<file path="config.mk">
export PLATFORM = ihp-sg13g2
export DESIGN_NAME = seq_alu_responder
export DESIGN_NICKNAME = d
export VERILOG_FILES = /design/src/rtl/seq_alu_pkg.sv /design/src/rtl/seq_alu_iter_engine.sv /design/src/rtl/seq_alu_responder.sv
export SDC_FILE = /design/constraint.sdc
export NUM_CORES = 1
export LEC_CHECK = 0
export BUFFER_PORTS_ARGS = -buffer_cell sg13g2_buf_2
export CELL_PAD_IN_SITES_DETAIL_PLACEMENT = 1
export CELL_PAD_IN_SITES_GLOBAL_PLACEMENT = 1
export CORE_ASPECT_RATIO = 1.75
export CORE_MARGIN = 18
export CORE_UTILIZATION = 42
export DETAILED_ROUTE_END_ITERATION = 8
export PLACE_DENSITY = 0.75
export SYNTH_ARGS = -nofsm -noshare
export SYNTH_HDL_FRONTEND = slang
export SYNTH_HIERARCHICAL = 1
export SYNTH_SLANG_ARGS = --single-unit
</file>
<file path="constraint.sdc">
create_clock -name clk -period 2.51 [get_ports clk]
set_input_delay 0.3765 -clock clk [delete_from_list [all_inputs] [get_ports clk]]
set_output_delay 0.3765 -clock clk [all_outputs]
set_load 0.05 [all_outputs]
</file>
<file path="src/rtl/seq_alu_pkg.sv">
// Shared definitions for the sequential ALU responder and its stimulus controller.
//   - default operand/result width and mode field width
//   - mode_e: operation encodings carried on mode_in
//   - state_e: handshake FSM states
//   - flag bit positions within the 3-bit flags bus {bad_mode, div_zero, overflow}
//   - needs_engine(): whether an operation runs on the iterative engine
package seq_alu_pkg;

    localparam int WIDTH_DEF  = 8;
    localparam int MODE_W_DEF = 8;

    localparam int FLAG_OVF = 0;
    localparam int FLAG_DZ  = 1;
    localparam int FLAG_BAD = 2;

    typedef enum logic [MODE_W_DEF-1:0] {
        MODE_ADD  = 8'd0,
        MODE_SUB  = 8'd1,
        MODE_RSUB = 8'd2,
        MODE_MUL  = 8'd3,
        MODE_SHR  = 8'd4,
        MODE_SHL  = 8'd5,
        MODE_RSHR = 8'd6,
        MODE_RSHL = 8'd7,
        MODE_DIV  = 8'd8,
        MODE_MOD  = 8'd9
    } mode_e;

    typedef enum logic [1:0] {
        IDLE = 2'd0,
        EXEC = 2'd1,
        RESP = 2'd2
    } state_e;

    // Multiply always iterates; divide/modulo iterate only for a nonzero
    // divisor (divide-by-zero is resolved in a single cycle).
    function automatic logic needs_engine(input logic [MODE_W_DEF-1:0] mode,
                                          input logic                  b_is_zero);
        return (mode == MODE_MUL) ||
               (((mode == MODE_DIV) || (mode == MODE_MOD)) && !b_is_zero);
    endfunction

endpackage

</file>
<file path="src/rtl/seq_alu_iter_engine.sv">
// Iterative multiply / divide datapath shared by MUL, DIV and MOD.
//   clk, rst_n  : clock, asynchronous active-low reset
//   start       : load operands and begin W iteration steps
//   op_div      : 0 = shift-add multiply (LSB first), 1 = restoring divide (MSB first)
//   a, b        : operands (multiply a*b, divide a/b)
//   done        : high during the final step; outputs are valid in that cycle
//   product     : full 2*W-bit product
//   quotient    : a / b
//   remainder   : a % b
// Outputs are the register next-state values, so the caller captures the
// result on the same edge that performs the last step.
module seq_alu_iter_engine
    import seq_alu_pkg::*;
#(
    parameter int W = WIDTH_DEF
) (
    input  logic           clk,
    input  logic           rst_n,
    input  logic           start,
    input  logic           op_div,
    input  logic [W-1:0]   a,
    input  logic [W-1:0]   b,
    output logic           done,
    output logic [2*W-1:0] product,
    output logic [W-1:0]   quotient,
    output logic [W-1:0]   remainder
);

    localparam int CNT_W = $clog2(W + 1);

    // acc holds {high half, low half}:
    //   multiply: {partial product, remaining multiplier bits}
    //   divide  : {partial remainder, dividend bits shifting into quotient}
    logic [2*W-1:0]   acc_q, acc_d;
    logic [W-1:0]     opnd_q, opnd_d;   // multiplicand or divisor
    logic [CNT_W-1:0] cnt_q, cnt_d;     // steps remaining; zero when idle
    logic             op_div_q, op_div_d;
    logic [W:0]       mul_sum;
    logic [W:0]       div_shift;

    always_comb begin
        acc_d     = acc_q;
        opnd_d    = opnd_q;
        cnt_d     = cnt_q;
        op_div_d  = op_div_q;
        mul_sum   = '0;
        div_shift = '0;
        if (start) begin
            op_div_d = op_div;
            opnd_d   = op_div ? b : a;
            acc_d    = {{W{1'b0}}, (op_div ? a : b)};
            cnt_d    = CNT_W'(W);
        end else if (cnt_q != '0) begin
            cnt_d = cnt_q - 1'b1;
            if (op_div_q) begin
                // Bring the next dividend bit into the partial remainder and
                // subtract the divisor if it fits; the quotient bit fills the
                // vacated LSB.
                div_shift = acc_q[2*W-1:W-1];
                if (div_shift >= {1'b0, opnd_q}) begin
                    acc_d = {div_shift[W-1:0] - opnd_q, acc_q[W-2:0], 1'b1};
                end else begin
                    acc_d = {div_shift[W-1:0], acc_q[W-2:0], 1'b0};
                end
            end else begin
                // Add the multiplicand when the current multiplier bit is set,
                // then shift the whole accumulator right, carry included.
                mul_sum = {1'b0, acc_q[2*W-1:W]} + (acc_q[0] ? {1'b0, opnd_q} : '0);
                acc_d   = {mul_sum, acc_q[W-1:1]};
            end
        end
    end

    always_ff @(posedge clk or negedge rst_n) begin
        if (!rst_n) begin
            acc_q    <= '0;
            opnd_q   <= '0;
            cnt_q    <= '0;
            op_div_q <= 1'b0;
        end else begin
            acc_q    <= acc_d;
            opnd_q   <= opnd_d;
            cnt_q    <= cnt_d;
            op_div_q <= op_div_d;
        end
    end

    assign done      = (cnt_q == CNT_W'(1));
    assign product   = acc_d;
    assign quotient  = acc_d[W-1:0];
    assign remainder = acc_d[2*W-1:W];

endmodule

</file>
<file path="src/rtl/seq_alu_responder.sv">
// Sequential ALU responder: accepts one operation per in_valid/in_ready
// handshake, computes it, and returns the result on out_valid/out_ready.
//   clk, rst_n          : clock, asynchronous active-low reset
//   in_valid / in_ready : operation handshake (in_ready high only in IDLE)
//   a_in, b_in, mode_in : operands and operation select
//   out_valid/out_ready : result handshake (out_valid high only in RESP)
//   c_out               : result, held stable while out_valid
//   flags               : {bad_mode, div_zero, overflow}, valid with out_valid
// Single-cycle ops spend one cycle in EXEC; MUL and nonzero-divisor DIV/MOD
// spend WIDTH cycles in EXEC on the iterative engine.
module seq_alu_responder
    import seq_alu_pkg::*;
#(
    parameter int WIDTH  = WIDTH_DEF,
    parameter int MODE_W = MODE_W_DEF
) (
    input  logic              clk,
    input  logic              rst_n,
    input  logic              in_valid,
    output logic              in_ready,
    input  logic [WIDTH-1:0]  a_in,
    input  logic [WIDTH-1:0]  b_in,
    input  logic [MODE_W-1:0] mode_in,
    output logic              out_valid,
    input  logic              out_ready,
    output logic [WIDTH-1:0]  c_out,
    output logic [2:0]        flags
);

    state_e              state_q, state_d;
    logic [WIDTH-1:0]    a_q, a_d;
    logic [WIDTH-1:0]    b_q, b_d;
    logic [MODE_W-1:0]   mode_q, mode_d;
    logic [WIDTH-1:0]    c_q, c_d;
    logic [2:0]          flags_q, flags_d;

    logic                accept;
    logic                eng_start;
    logic                eng_done;
    logic [2*WIDTH-1:0]  eng_product;
    logic [WIDTH-1:0]    eng_quotient;
    logic [WIDTH-1:0]    eng_remainder;
    logic [WIDTH-1:0]    eng_c;
    logic [2:0]          eng_flags;
    logic [WIDTH-1:0]    sc_c;
    logic [2:0]          sc_flags;
    logic [WIDTH:0]      wide;

    assign in_ready  = (state_q == IDLE);
    assign out_valid = (state_q == RESP);
    assign c_out     = c_q;
    assign flags     = flags_q;
    assign accept    = in_valid && in_ready;

    // The engine loads straight from the input bus on the accept edge so
    // that EXEC spends exactly WIDTH cycles iterating.
    assign eng_start = accept && needs_engine(mode_in, (b_in == '0));

    seq_alu_iter_engine #(
        .W (WIDTH)
    ) u_engine (
        .clk       (clk),
        .rst_n     (rst_n),
        .start     (eng_start),
        .op_div    (mode_in != MODE_MUL),
        .a         (a_in),
        .b         (b_in),
        .done      (eng_done),
        .product   (eng_product),
        .quotient  (eng_quotient),
        .remainder (eng_remainder)
    );

    // Result selection for iterative operations.
    always_comb begin
        eng_c     = eng_quotient;
        eng_flags = '0;
        if (mode_q == MODE_MUL) begin
            eng_c               = eng_product[WIDTH-1:0];
            eng_flags[FLAG_OVF] = |eng_product[2*WIDTH-1:WIDTH];
        end else if (mode_q == MODE_MOD) begin
            eng_c = eng_remainder;
        end
    end

    // Single-cycle operations. Logical shifts by WIDTH or more already give
    // zero, which is the required result, so no clamp is needed.
    always_comb begin
        sc_c     = '0;
        sc_flags = '0;
        wide     = '0;
        case (mode_q)
            MODE_ADD: begin
                wide               = {1'b0, a_q} + {1'b0, b_q};
                sc_c               = wide[WIDTH-1:0];
                sc_flags[FLAG_OVF] = wide[WIDTH];
            end
            MODE_SUB: begin
                wide               = {1'b0, a_q} - {1'b0, b_q};
                sc_c               = wide[WIDTH-1:0];
                sc_flags[FLAG_OVF] = wide[WIDTH];
            end
            MODE_RSUB: begin
                wide               = {1'b0, b_q} - {1'b0, a_q};
                sc_c               = wide[WIDTH-1:0];
                sc_flags[FLAG_OVF] = wide[WIDTH];
            end
            MODE_SHR:  sc_c = a_q >> b_q;
            MODE_SHL:  sc_c = a_q << b_q;
            MODE_RSHR: sc_c = b_q >> a_q;
            MODE_RSHL: sc_c = b_q << a_q;
            MODE_MUL:  sc_c = '0;
            // DIV/MOD only land here with a zero divisor.
            MODE_DIV: begin
                sc_c              = '1;
                sc_flags[FLAG_DZ] = 1'b1;
            end
            MODE_MOD: begin
                sc_c              = a_q;
                sc_flags[FLAG_DZ] = 1'b1;
            end
            default:   sc_flags[FLAG_BAD] = 1'b1;
        endcase
    end

    always_comb begin
        state_d = state_q;
        a_d     = a_q;
        b_d     = b_q;
        mode_d  = mode_q;
        c_d     = c_q;
        flags_d = flags_q;
        case (state_q)
            IDLE: begin
                if (accept) begin
                    a_d     = a_in;
                    b_d     = b_in;
                    mode_d  = mode_in;
                    state_d = EXEC;
                end
            end
            EXEC: begin
                if (!needs_engine(mode_q, (b_q == '0))) begin
                    c_d     = sc_c;
                    flags_d = sc_flags;
                    state_d = RESP;
                end else if (eng_done) begin
                    c_d     = eng_c;
                    flags_d = eng_flags;
                    state_d = RESP;
                end
            end
            RESP: begin
                if (out_ready) begin
                    state_d = IDLE;
                end
            end
            default: state_d = IDLE;
        endcase
    end

    always_ff @(posedge clk or negedge rst_n) begin
        if (!rst_n) begin
            state_q <= IDLE;
            a_q     <= '0;
            b_q     <= '0;
            mode_q  <= '0;
            c_q     <= '0;
            flags_q <= '0;
        end else begin
            state_q <= state_d;
            a_q     <= a_d;
            b_q     <= b_d;
            mode_q  <= mode_d;
            c_q     <= c_d;
            flags_q <= flags_d;
        end
    end

endmodule

</file>
# After elaboration in Yosys (flattened, before gate mapping)
# Index checks and enable logic that the tools add are counted.
# classes
addsub	6
magnitude_cmp	1
eq_ne	20
n_shift	4
n_mux	25
n_reduce_logical	22
# op_table
operator	count
one-hot mux 8 bit (9 select lines)	1
two-way mux 16 bit	4
two-way mux 8 bit	7
== test 8 x 3 -> 1 bit, second input constant	4
== test 8 x 4 -> 1 bit, second input constant	4
== test 8 x 2 -> 1 bit, second input constant	3
logical NOT 8 bit	3
subtractor 8 x 8 -> 9 bit	2
<< shifter 8 x 8 -> 8 bit	2
>> shifter 8 x 8 -> 8 bit	2
OR reduction 10 bit	1
adder 8 x 8 -> 9 bit	1
adder 8 x 9 -> 9 bit	1
greater-or-equal comparator 9 x 8 -> 1 bit	1
== test 8 x 1 -> 1 bit, second input constant	1
two-way mux 2 bit	4
two-way mux 4 bit	2
!= test 8 x 2 -> 1 bit, second input constant	1
OR reduction 8 bit	1
subtractor 8 bit	1
two-way mux 3 bit	2
one-hot mux 2 bit (3 select lines)	1
== test 4 x 1 -> 1 bit, second input constant	1
logical AND 1 bit	4
16 further kinds	24
# word_totals
regBits	66
inputBits	28
output_inout_bits	13
wordCells	88

# Depth between registers and ports, before layout
# Gate-level depths: netlist of the first run.
# logic_depth
depth_word	10
ltp_mapped	18

# By module
# Netlist of the first run, hierarchy kept.
# modules_own_cells
module	n_inst	cells_each	area_per_inst_um2	seq_area_each_um2
seq_alu_responder	1	600	8057.1	1812.6
seq_alu_iter_engine	1	367	4715.2	1420.7

# Worst setup path after synthesis of the first run
# No wires, ideal clock.
# synth_timing
path_type	register -> register
startpoint	register state_q[0]
endpoint	register c_q[7], in the netlist c_out[7]
arrival_time_ns	2.263
required_ns	2.383
slack_ns	0.120
stages_incl_launch_ff	16
synth_period_minus_slack_ns	2.390
cell_sequence	dfrbpq_1 -> nor2_1 -> nand2_1 -> buf_1 -> buf_1 -> nor3_1 -> buf_1 -> buf_1 -> a21oi_1 -> buf_1 -> mux2_1 -> a22oi_1 -> nor2b_1 -> nand4_1 -> a221oi_1 -> a21oi_1
# synth_between
elab_chain_len	8
word_cells_on_any_way	10
# synth_rtl
item	line	rtl
start, declared	seq_alu_responder.sv:30	state_e state_q, state_d;
start signal, assigned	seq_alu_responder.sv:171	state_q <= state_d;
logical NOT 2 bit *	seq_alu_responder.sv:49	assign in_ready = (state_q == IDLE);
net in_ready	seq_alu_responder.sv:20	output logic in_ready,
logical AND 1 bit *	seq_alu_responder.sv:53	assign accept = in_valid && in_ready;
logical AND 1 bit *	seq_alu_responder.sv:57	assign eng_start = accept && needs_engine(mode_in, (b_in == '0));
net eng_start	seq_alu_responder.sv:38	logic eng_start;
two-way mux 16 bit *	seq_alu_iter_engine.sv:48	if (start) begin
net eng_product[7]	seq_alu_responder.sv:40	logic [2*WIDTH-1:0] eng_product;
two-way mux 8 bit	seq_alu_responder.sv:81	end else if (mode_q == MODE_MOD) begin
two-way mux 8 bit *	seq_alu_responder.sv:78	if (mode_q == MODE_MUL) begin
two-way mux 8 bit *	seq_alu_responder.sv:147	end else if (eng_done) begin
two-way mux 8 bit *	seq_alu_responder.sv:143	if (!needs_engine(mode_q, (b_q == '0))) begin
end signal, assigned	seq_alu_responder.sv:168	c_q <= '0;
end signal, assigned	seq_alu_responder.sv:175	c_q <= c_d;
end, declared	seq_alu_responder.sv:34	logic [WIDTH-1:0] c_q, c_d;
# Mark *: on every way through the listed nets, which the timed path passes. The rest lies on a longest branch. The select of a mux whose other input is x is not followed.
# A chain may end at the register's enable or synchronous reset.

# Final worst setup path of the first run
# layout_timing
startpoint	register u_engine.acc_q[9]
endpoint	register c_q[6], in the netlist c_out[6]
# layout_between
elab_chain_len	9
word_cells_on_any_way	11
# layout_rtl
item	line	rtl
start, declared	seq_alu_iter_engine.sv:34	logic [2*W-1:0] acc_q, acc_d;
start signal, assigned	seq_alu_iter_engine.sv:76	acc_q <= '0;
start signal, assigned	seq_alu_iter_engine.sv:81	acc_q <= acc_d;
subtractor 8 bit or greater-or-equal comparator 9 x 8 -> 1 bit (tied branches)	seq_alu_iter_engine.sv:61, seq_alu_iter_engine.sv:60	
two-way mux 16 bit	seq_alu_iter_engine.sv:60	if (div_shift >= {1'b0, opnd_q}) begin
two-way mux 16 bit *	seq_alu_iter_engine.sv:55	if (op_div_q) begin
two-way mux 16 bit *	seq_alu_iter_engine.sv:53	end else if (cnt_q != '0) begin
two-way mux 16 bit *	seq_alu_iter_engine.sv:48	
net eng_product[14]	seq_alu_responder.sv:40	
two-way mux 8 bit *	seq_alu_responder.sv:81	
two-way mux 8 bit *	seq_alu_responder.sv:78	
two-way mux 8 bit *	seq_alu_responder.sv:147	
two-way mux 8 bit *	seq_alu_responder.sv:143	
# Marked as above.

==> results of run 1 <==
==> metrics by stage <==
step / hold WS, ns / setup WS, ns
final: 0.290 / 0.0996
after global routing: 0.269 / -0.0630
after CTS: 0.278 / 0.00561
after detailed placement: 0.283 / 0.0152
after global placement: 0.275 / 0.105
after floorplan: 0.256 / 0.120
==> where the power goes <==
part | total [W] | internal, W | switching (W)
Combinational | 0.00486 | 0.00193 | 0.00293
Sequential | 0.00247 | 0.00205 | 0.000418
Clock | 0.00137 | 0.000958 | 0.000415
Total | 0.00870 | 0.00494 | 0.00376
==> path summary, 6_finish.rpt <==
path                                      end  slack (ns)  depth (start not counted)
max                                  c_out[6]         0.1                         17
min                                state_q[1]        0.29                          3
max reg2reg                          c_out[6]         0.1                         17
min reg2reg                 u_engine/cnt_q[0]        0.29                          1
max in group asynchronous  u_engine/acc_q[14]        1.64                          3
min in group asynchronous              a_q[6]        0.34                          1
==> layout make-up <==
type | instances | area, um2
inverter | 40 | 221
sequential | 66 | 3240
timing repair buffer | 178 | 1410
multi-input combinational | 753 | 8290
clock buffer | 25 | 764
fill | 2215 | 15900
clock inverter | 2 | 10.9
==> placed cells by master (no fill, tap or decap), types with 5 or more instances in the layout <==
master,instances
xnor2_1,21
o21ai_1,79
or4_1,7
nor4_2,11
nor3_1,27
nor2_1,84
a22oi_1,27
buf_2,50
buf_8,18
mux4_1,6
nor4_1,25
nand2_1,86
nand4_1,15
nor2b_1,25
a21o_1,16
nand2b_1,26
buf_1,126
a221oi_1,42
xor2_1,5
and3_1,6
buf_16,8
dfrbpq_1,62
or2_1,11
nor3_2,6
mux2_1,78
nand3_1,24
a21oi_1,71
and2_1,31
inv_1,40
or3_1,7
==> timing repair <==
item	4_1_cts	5_1_grt
setup buffers	1	6
pin swaps	1	11
gates resized for setup	1	16
hold buffers	0	0
endpoints found under the setup margin	1	5
==> per-layer routing <==
layer / up-vias / routed length (um)
Metal4: 0 / 4130
Metal2: 3973 / 21600
Metal3: 442 / 11600
Metal5: - / 0
Metal1: 3684 / -
==> worst min-delay path, stage by stage <==
cell	delay [ns]
buf_2	0.05
nand2b_1	0.06
nand2_1	0.05
==> cells by family (layout without fill, tap and decap cells) <==
| kind of cell | after synthesis | count (layout) | synth area share |
|---|---|---|---|
| muxes | 84 | 84 | 0.129 |
| DFF | 66 | 66 | 0.253 |
| and+or+nand+nor | 406 | 406 | 0.291 |
| xor gates and xnor gates | 26 | 26 | 0.0295 |
| buffers and inverters | 148 | 245 | 0.103 |
| AOI/OAI and AO/OA | 237 | 237 | 0.195 |
==> registers in the layout, indices dropped and copies added (netlist names) <==
register and flops:
u_engine/cnt_q 4, b_q 8, u_engine/acc_q 16, u_engine/opnd_q 8, c_out 8, flags 3, a_q 8, state_q 2
u_engine/op_div_q 1, mode_q 8
==> impl_results.md, run 1 <==
* Status: finished clean
* Max Slew Vio Count at 0
* Via count at 8099
* CTS Sinks at 66
* Antenna cells at 0
* Crit start category: register
* Initial Utilization at 0.428
* Hpwl dp at 30.4 mm
* DIE WIDTH at 168 um
* CP bufs+invs at 3
* Prevailing post-synth register cell: dfrbpq_1
* Number of remaining DRC errors at 0
* Final-stage net count at 1092
* Cells after DPL at 1030
* CTS Root Cell: buf_8
* Distinct cells, synth at 39
* Core box area at 29800 um2
* Initial antenna violation count at 0
* Worst skew pair latency at 0.29 ns
* F_max at 0.415 GHz
* Crit-path cells: buf_2, a22oi_1, nor2_2, a221oi_1, buf_2, a21oi_2, nor4_1, or4_1, mux2_1, xnor2_1, a221oi_1, buf_1, mux2_1, nor2_1, nor3_2, a21oi_1, a21oi_1
* Fin. Hold Viols at 0
* CP endpoint kind: register
* ANT nets after route at 0
* Grt Metal4 use at 0.0166
* Area grow syn2layout at 9.11%
* Mapped Avg Cell Area at 13.2 um2
* Die Y at 267 um
* Reg2Reg Launch Point: u_engine/acc_q[9]
* IO Pins at 41
* Hold WC Path Type: input pin to register
* Max-fanout violation count at 0
* Tap Count at 0
* Lkg Pwr at 957 nW
* Post-route insts no fill at 1064
* Cell taking the most area after synthesis: dfrbpq_1
* First-pass GRT wire length at 55.3 mm
* TritonCTS clock tree: done
* WL/cell at 35.1 um
* Mapped Cells at 967
* Largest net degree at the start of global routing at 9
* Synth top cells by count: nand2_1 (86), nor2_1 (84), o21ai_1 (79), mux2_1 (78), a21oi_1 (72)
* GRT Overall Usage at 0.110
* Post-synthesis sequential area ratio at 0.253
* Final Cycle Share at 0.960
* Initial DRC count at 790
* Share of cells above drive strength 1 at 0.104
* Worst path top cell family by delay: compound AO/OA/AOI/OAI gates
* Crit Path Category: register to register
* Layout Utilization at 0.467
* Worst-case clock skew at 0.00680 ns
* Most common cell in the netlist: nand2_1
* Finish-stage setup viols at 0
* H-Tree Depth at 4
* Area contributors post-synth: dfrbpq_1 (25%), mux2_1 (11%), o21ai_1 (5.6%)
* Max VDD drop at 10.4 mV
* Post-DP Area at 13000 um2
* FF+latch count, synth at 66
* Metal2 Usage GRT at 0.338
* Worst Tran Pin Value at 0.582 ns
* Longest Clk Path Bufs at 3
* Worst setup path start: u_engine/acc_q[9]
* Synth warn at 4
* Routed Wire Length at 37.3 mm
* Vias per inst at 7.61
* PD cells at 624 nW/um2
* Hold Startpoint: out_ready
* Min Tclk post-route at 2.41 ns
* Slew headroom at 0.768
* Synth top area share at 0.253
* CP required at 2.67 ns
* Worst Path Arrival at 2.57 ns
* Vias in the first global route at 7440
* Synthesized area at 12800 um2
* Busiest grt layer: Metal2
* Critical path fanouts, max at 7
* Max-Cap Viols at 0
* Slowest stage cell, crit path: a221oi_1
* GR Layer Usage Metal3 at 0.115
* Overall power at 0.00870 W
* Initial DRT Pass Iterations at 5
* Syn Nets at 995
* Std cell rows at 60
* TNS Setup at 0 ns
* Die area at 44800 um2
* # port buffers at 40
* Post-route cell area at 13900 um2
* Crit-path max cell delay at 0.25 ns
* GPL Wtd Cong at 0.560
* Num CTS Buffers at 25
* GRT overflow at 0
* Clk slew on worst S/H paths at 0.02 ns
No activity file was read; power rests on OpenSTA's default activity.
==> run 2: changes to the inputs <==
CELL_PAD_IN_SITES_DETAIL_PLACEMENT = unset   (was 1)
CELL_PAD_IN_SITES_GLOBAL_PLACEMENT = unset   (was 1)
CORE_MARGIN = 25   (was 18)
CORE_UTILIZATION = 50   (was 42)
PLACE_DENSITY = 0.7   (was 0.75)
==> impl_results.md, run 2 (synthesis results as in run 1) <==
* Worst r2r dst: c_out[5]
* CP endpoint kind: register
* Status: complete, but fails checks
* Biggest register: u_engine/acc_q
* Crit-path cells: buf_8, a22oi_1, nor2_2, a221oi_1, buf_2, buf_1, mux2_1, a221oi_1, a221oi_1, xnor2_1, a22oi_1, o21ai_1, buf_1, mux2_1, nor2_2, nor3_2, a21oi_2, a21oi_2
* CP required at 2.68 ns
* Worst-case clock skew at 0.00784 ns
* Core box area at 24900 um2
* WL/cell at 31.9 um
* CTS Root Cell: buf_8
* Final-stage net count at 1092
* Most common cell after layout, fill and taps aside: buf_1
* Antenna cells at 0
* WL Metal3 at 10.4 mm
* Slew headroom at 0.812
* Max-fanout violation count at 1
* Failing checks: fanout limit
* GRT Overall Usage at 0.102
* Via count at 8088
* Fin. Hold Viols at 0
* Area grow syn2layout at 10.3%
* Worst Hold Path EP: u_engine/cnt_q[0]
* Vias in the first global route at 6962
* Metal4 routed wirelength at 5.61 mm
* Finish-stage setup viols at 0
* Hold-fix buffers at CTS at 0
* Max VDD drop at 13.5 mV
* Largest net degree at the start of global routing at 17
* Crit start category: register
* Tap Count at 0
* F_max at 0.411 GHz
* Initial DRT Pass Iterations at 4
* WHS at 0.282 ns
* Hold WC Path Type: register to register
* Number of remaining DRC errors at 0
* Hpwl dp at 28.1 mm
* Max Slew Vio Count at 0
* ANT nets after route at 0
* Longest Clk Path Bufs at 2
* Wire length on Metal2 at 18.3 mm
* GRT overflow at 0
* CP bufs+invs at 4
* Commonest cells after routing, fill and taps aside: buf_1 (131), nand2_1 (86), nor2_1 (83)
* IO Pins at 41
* Initial DRC count at 816
* TritonCTS clock tree: done
* R2R depth at 18
* Worst Tran Pin Value at 0.472 ns
* Std cell rows at 55
* RSZ-0062 raised after global routing: yes
* DIE WIDTH at 171 um
* Worst skew pair latency at 0.29 ns
* Critical path fanouts, max at 6
* GPL Wtd Cong at 0.541
* Worst path top cell family by delay: compound AO/OA/AOI/OAI gates
* Final Cycle Share at 0.969
* Cells on Worst Hold Path at 1
* PD cells at 615 nW/um2
* Routed Wire Length at 34.3 mm
* Share of cells above drive strength 1 at 0.102
* Layout Utilization at 0.565
* # port buffers at 40
* Die Y at 261 um
* H-Tree Depth at 4
* Num CTS Buffers at 17
* CTS Sinks at 66
* Vias per inst at 7.52
* Crit-path max cell delay at 0.21 ns
* Max FFs per register at 16
* Max-Cap Viols at 0
* Hold Startpoint: u_engine/cnt_q[0]
* Initial Utilization at 0.512
* Lkg Pwr at 742 nW
* Initial antenna violation count at 0
* Worst Path Arrival at 2.60 ns
* Die area at 44700 um2
* Slowest stage cell, crit path: o21ai_1
* Clk slew on worst S/H paths at 0.03 ns
* Reg2Reg Launch Point: u_engine/opnd_q[1]
* Cell mode on critical path: a221oi_1
* Worst reg-to-reg setup slack at 0.08 ns
* First-pass GRT wire length at 50.8 mm
* Min Tclk post-route at 2.43 ns
* Crit Path Category: register to register
-- run 2: cell type report --
| type | instances | area [um2] |
|---|---|---|
| inverter | 40 | 220 |
| multi-input combinational | 753 | 8330 |
| clock buffer | 17 | 749 |
| clock inverter | 14 | 76.2 |
| timing repair buffer | 186 | 1470 |
| fill | 1476 | 10900 |
| sequential | 66 | 3240 |
-- run 2: stage by stage --
stage	setup TNS [ns]	setup WS (ns)	instances	power, W	cell area (um2)
after CTS	0	0.000713	1054	0.00842	13800
after floorplan	0	0.120	967	0.00600	12800
after global routing	-0.268	-0.0927	1076	0.00916	14100
after global placement	0	0.0553	1022	0.00700	13000
final	0	0.0784	1076	0.00866	14100
after detailed placement	0	0.0236	1022	0.00703	13000
-- run 2: worst max path at each step --
stage                       start  endpoint  slack (ns)  cells after the start
2_1_floorplan          state_q[0]  c_out[7]        0.12                     15
6_report       u_engine/opnd_q[1]  c_out[5]        0.08                     18
3_3_place_gp   u_engine/opnd_q[1]  c_out[5]        0.06                     17
4_1_cts         u_engine/acc_q[7]  flags[0]      0.0007                     15
3_5_place_dp   u_engine/opnd_q[1]  c_out[5]        0.02                     17
5_1_grt        u_engine/opnd_q[1]  c_out[5]       -0.09                     18
-- run 2: what timing repair did --
action                     4_1_cts  5_1_grt
pin swaps                        3       24
setup endpoints to repair        1        9
resized for setup                0       24
setup buffers                    1       22
hold endpoints to repair         0        0
-- run 2: per-layer routing --
metal / track usage / part of all wire / vias up
Metal1: - / - / 3714
Metal2: 0.305 / 0.53 / 3739
Metal5: 0 / 0.0012 / -
Metal4: 0.0273 / 0.16 / 8
Metal3: 0.101 / 0.30 / 627
-- run 2: where the power goes --
part	total [W]	internal [W]	switching (W)
logic	0.00483	0.00197	0.00286
clock network	0.00136	0.000968	0.000388
registers	0.00247	0.00205	0.000415
total	0.00866	0.00499	0.00367
==> run 3: changes to the inputs <==
CORE_UTILIZATION = 60   (was 50)
PLACE_DENSITY = 0.82   (was 0.7)
==> impl_results.md, run 3 (synthesis results as in run 1) <==
* Status: complete, but fails checks
* Failing checks: fanout limit
* CP required at 2.69 ns
* Lkg Pwr at 501 nW
* H-Tree Depth at 4
* Crit-path cells: buf_1, nand3b_1, nand3_1, o21ai_1, nor4_2, nor4_2, a221oi_1, buf_1, nor2b_1, xnor2_1, a221oi_1, buf_1, mux2_1, nor2_1, nor4_1, a21o_1
* CP bufs+invs at 3
* Worst Setup EP: c_out[0]
* Critical path fanouts, max at 6
* Most common cell after layout, fill and taps aside: buf_1
* Initial antenna violation count at 0
* Vias per inst at 7.62
* Stages on worst setup path at 16
* GRT Overall Usage at 0.111
* Antenna cells at 0
* Worst r2r dst: c_out[0]
* Overall power at 0.00860 W
* Finish-stage setup viols at 0
* Tap Count at 0
* Final-stage net count at 1083
* Hold WC Path Type: input pin to register
* Hpwl dp at 26.2 mm
* Num CTS Buffers at 17
* Crit start category: register
* Die Y at 243 um
* Via count at 8131
* Pre-CTS setup slack at 0.0676 ns
* Worst Setup Slack, final at 0.0237 ns
* Crit Path Category: register to register
* Slew headroom at 0.817
* Largest net degree at the start of global routing at 17
* R2R depth at 16
* Area grow syn2layout at 9.79%
* Longest Clk Path Bufs at 2
* Die area at 39000 um2
* ANT nets after route at 0
* PD cells at 614 nW/um2
* WL/cell at 31.0 um
* Worst reg-to-reg setup slack at 0.02 ns
* Commonest cells after routing, fill and taps aside: buf_1 (126), nand2_1 (86), nor2_1 (82)
* Share of cells above drive strength 1 at 0.100
* CTS Sinks at 66
* Routed Wire Length at 33.1 mm
* Cell mode on critical path: buf_1
* Max FFs per register at 16
* Max Slew Vio Count at 0
* Worst-case clock skew at 0.00727 ns
* Std cell rows at 50
* Max VDD drop at 6.64 mV
* Worst skew pair latency at 0.29 ns
* Initial Utilization at 0.618
* First-pass GRT wire length at 49.1 mm
* Max-fanout violation count at 1
* DIE WIDTH at 160 um
* Number of remaining DRC errors at 0
* Core box area at 20700 um2
* Min Tclk post-route at 2.49 ns
* CP endpoint kind: register
* Vias in the first global route at 6968
* RSZ-0062 raised after global routing: yes
* GPL Wtd Cong at 0.523
* Slowest stage cell, crit path: a221oi_1
* Clk slew on worst S/H paths at 0.03 ns
* Worst setup path start: u_engine/opnd_q[1]
* # port buffers at 40
* Initial DRC count at 964
* Biggest register: u_engine/acc_q
* Fin. Hold Viols at 0
* F_max at 0.402 GHz
* Crit-path max cell delay at 0.27 ns
* Worst Tran Pin Value at 0.459 ns
* TritonCTS clock tree: done
* GRT overflow at 0
* IO Pins at 41
* Layout Utilization at 0.678
* Initial DRT Pass Iterations at 5
* Final Cycle Share at 0.991
* Reg2Reg Launch Point: u_engine/opnd_q[1]
* CTS Root Cell: buf_8
* Worst Path Arrival at 2.66 ns
* Worst path top cell family by delay: simple AND/OR/NAND/NOR gates
* Max-Cap Viols at 0
==> run 3: metal layers <==
layer	wire [um]	global-route usage	part of all wire	vias to the layer above
Metal4	6500	0.0362	0.20	18
Metal1	-	-	-	3687
Metal5	85	0	0.0026	-
Metal2	16400	0.328	0.50	3703
Metal3	10100	0.113	0.30	723
==> run 3: worst min path at each step <==
stage,start,to,slack (ns),cells after the start
after global placement,flags[2],flags[2],0.27,2
after CTS,mode_in[5],mode_q[5],0.26,2
after floorplan,u_engine/cnt_q[0],u_engine/cnt_q[0],0.26,1
after global routing,out_ready,state_q[1],0.24,3
after detailed placement,u_engine/cnt_q[0],u_engine/cnt_q[0],0.28,1
final,out_ready,state_q[1],0.27,3
==> run 3: repair_timing <==
action / in CTS / in global routing
hold buffers: 0 / 0
setup endpoints to repair: 0 / 8
setup buffers: 0 / 17
resized for setup: 0 / 21
==> run 3: worst reg2reg max path, delay by kind of cell, from the launching register on <==
family,cells,stage delay (ns)
simple gates,7,0.79
compound gates,4,0.77
buf+inv,3,0.39
flops,1,0.21
mux,1,0.11
xor+xnor,1,0.10
==> run 3: area by class of cell <==
cell class	count	area, um2
flip-flops and latches	66	3240
clock buffers	17	749
inverters	40	221
multi-input cells	753	8340
repair buffers	177	1400
fillers	1023	6660
clock inverters	14	76.2
==> run 3: power by group <==
| part | internal (W) | total, W | switching [W] |
|---|---|---|---|
| sequential | 0.00205 | 0.00247 | 0.000422 |
| combinational | 0.00194 | 0.00477 | 0.00283 |
| clock | 0.000969 | 0.00136 | 0.000392 |
| total | 0.00496 | 0.00860 | 0.00364 |
==> run 3: through the flow <==
step                TNS, ns  cells  hold WS [ns]  instance area (um2)
floorplan                 0    967         0.256                12800
global placement          0   1019         0.272                12900
detailed placement        0   1019         0.278                12900
CTS                       0   1050         0.257                13800
global route         -0.561   1067         0.242                14000
finish                    0   1067         0.268                14000
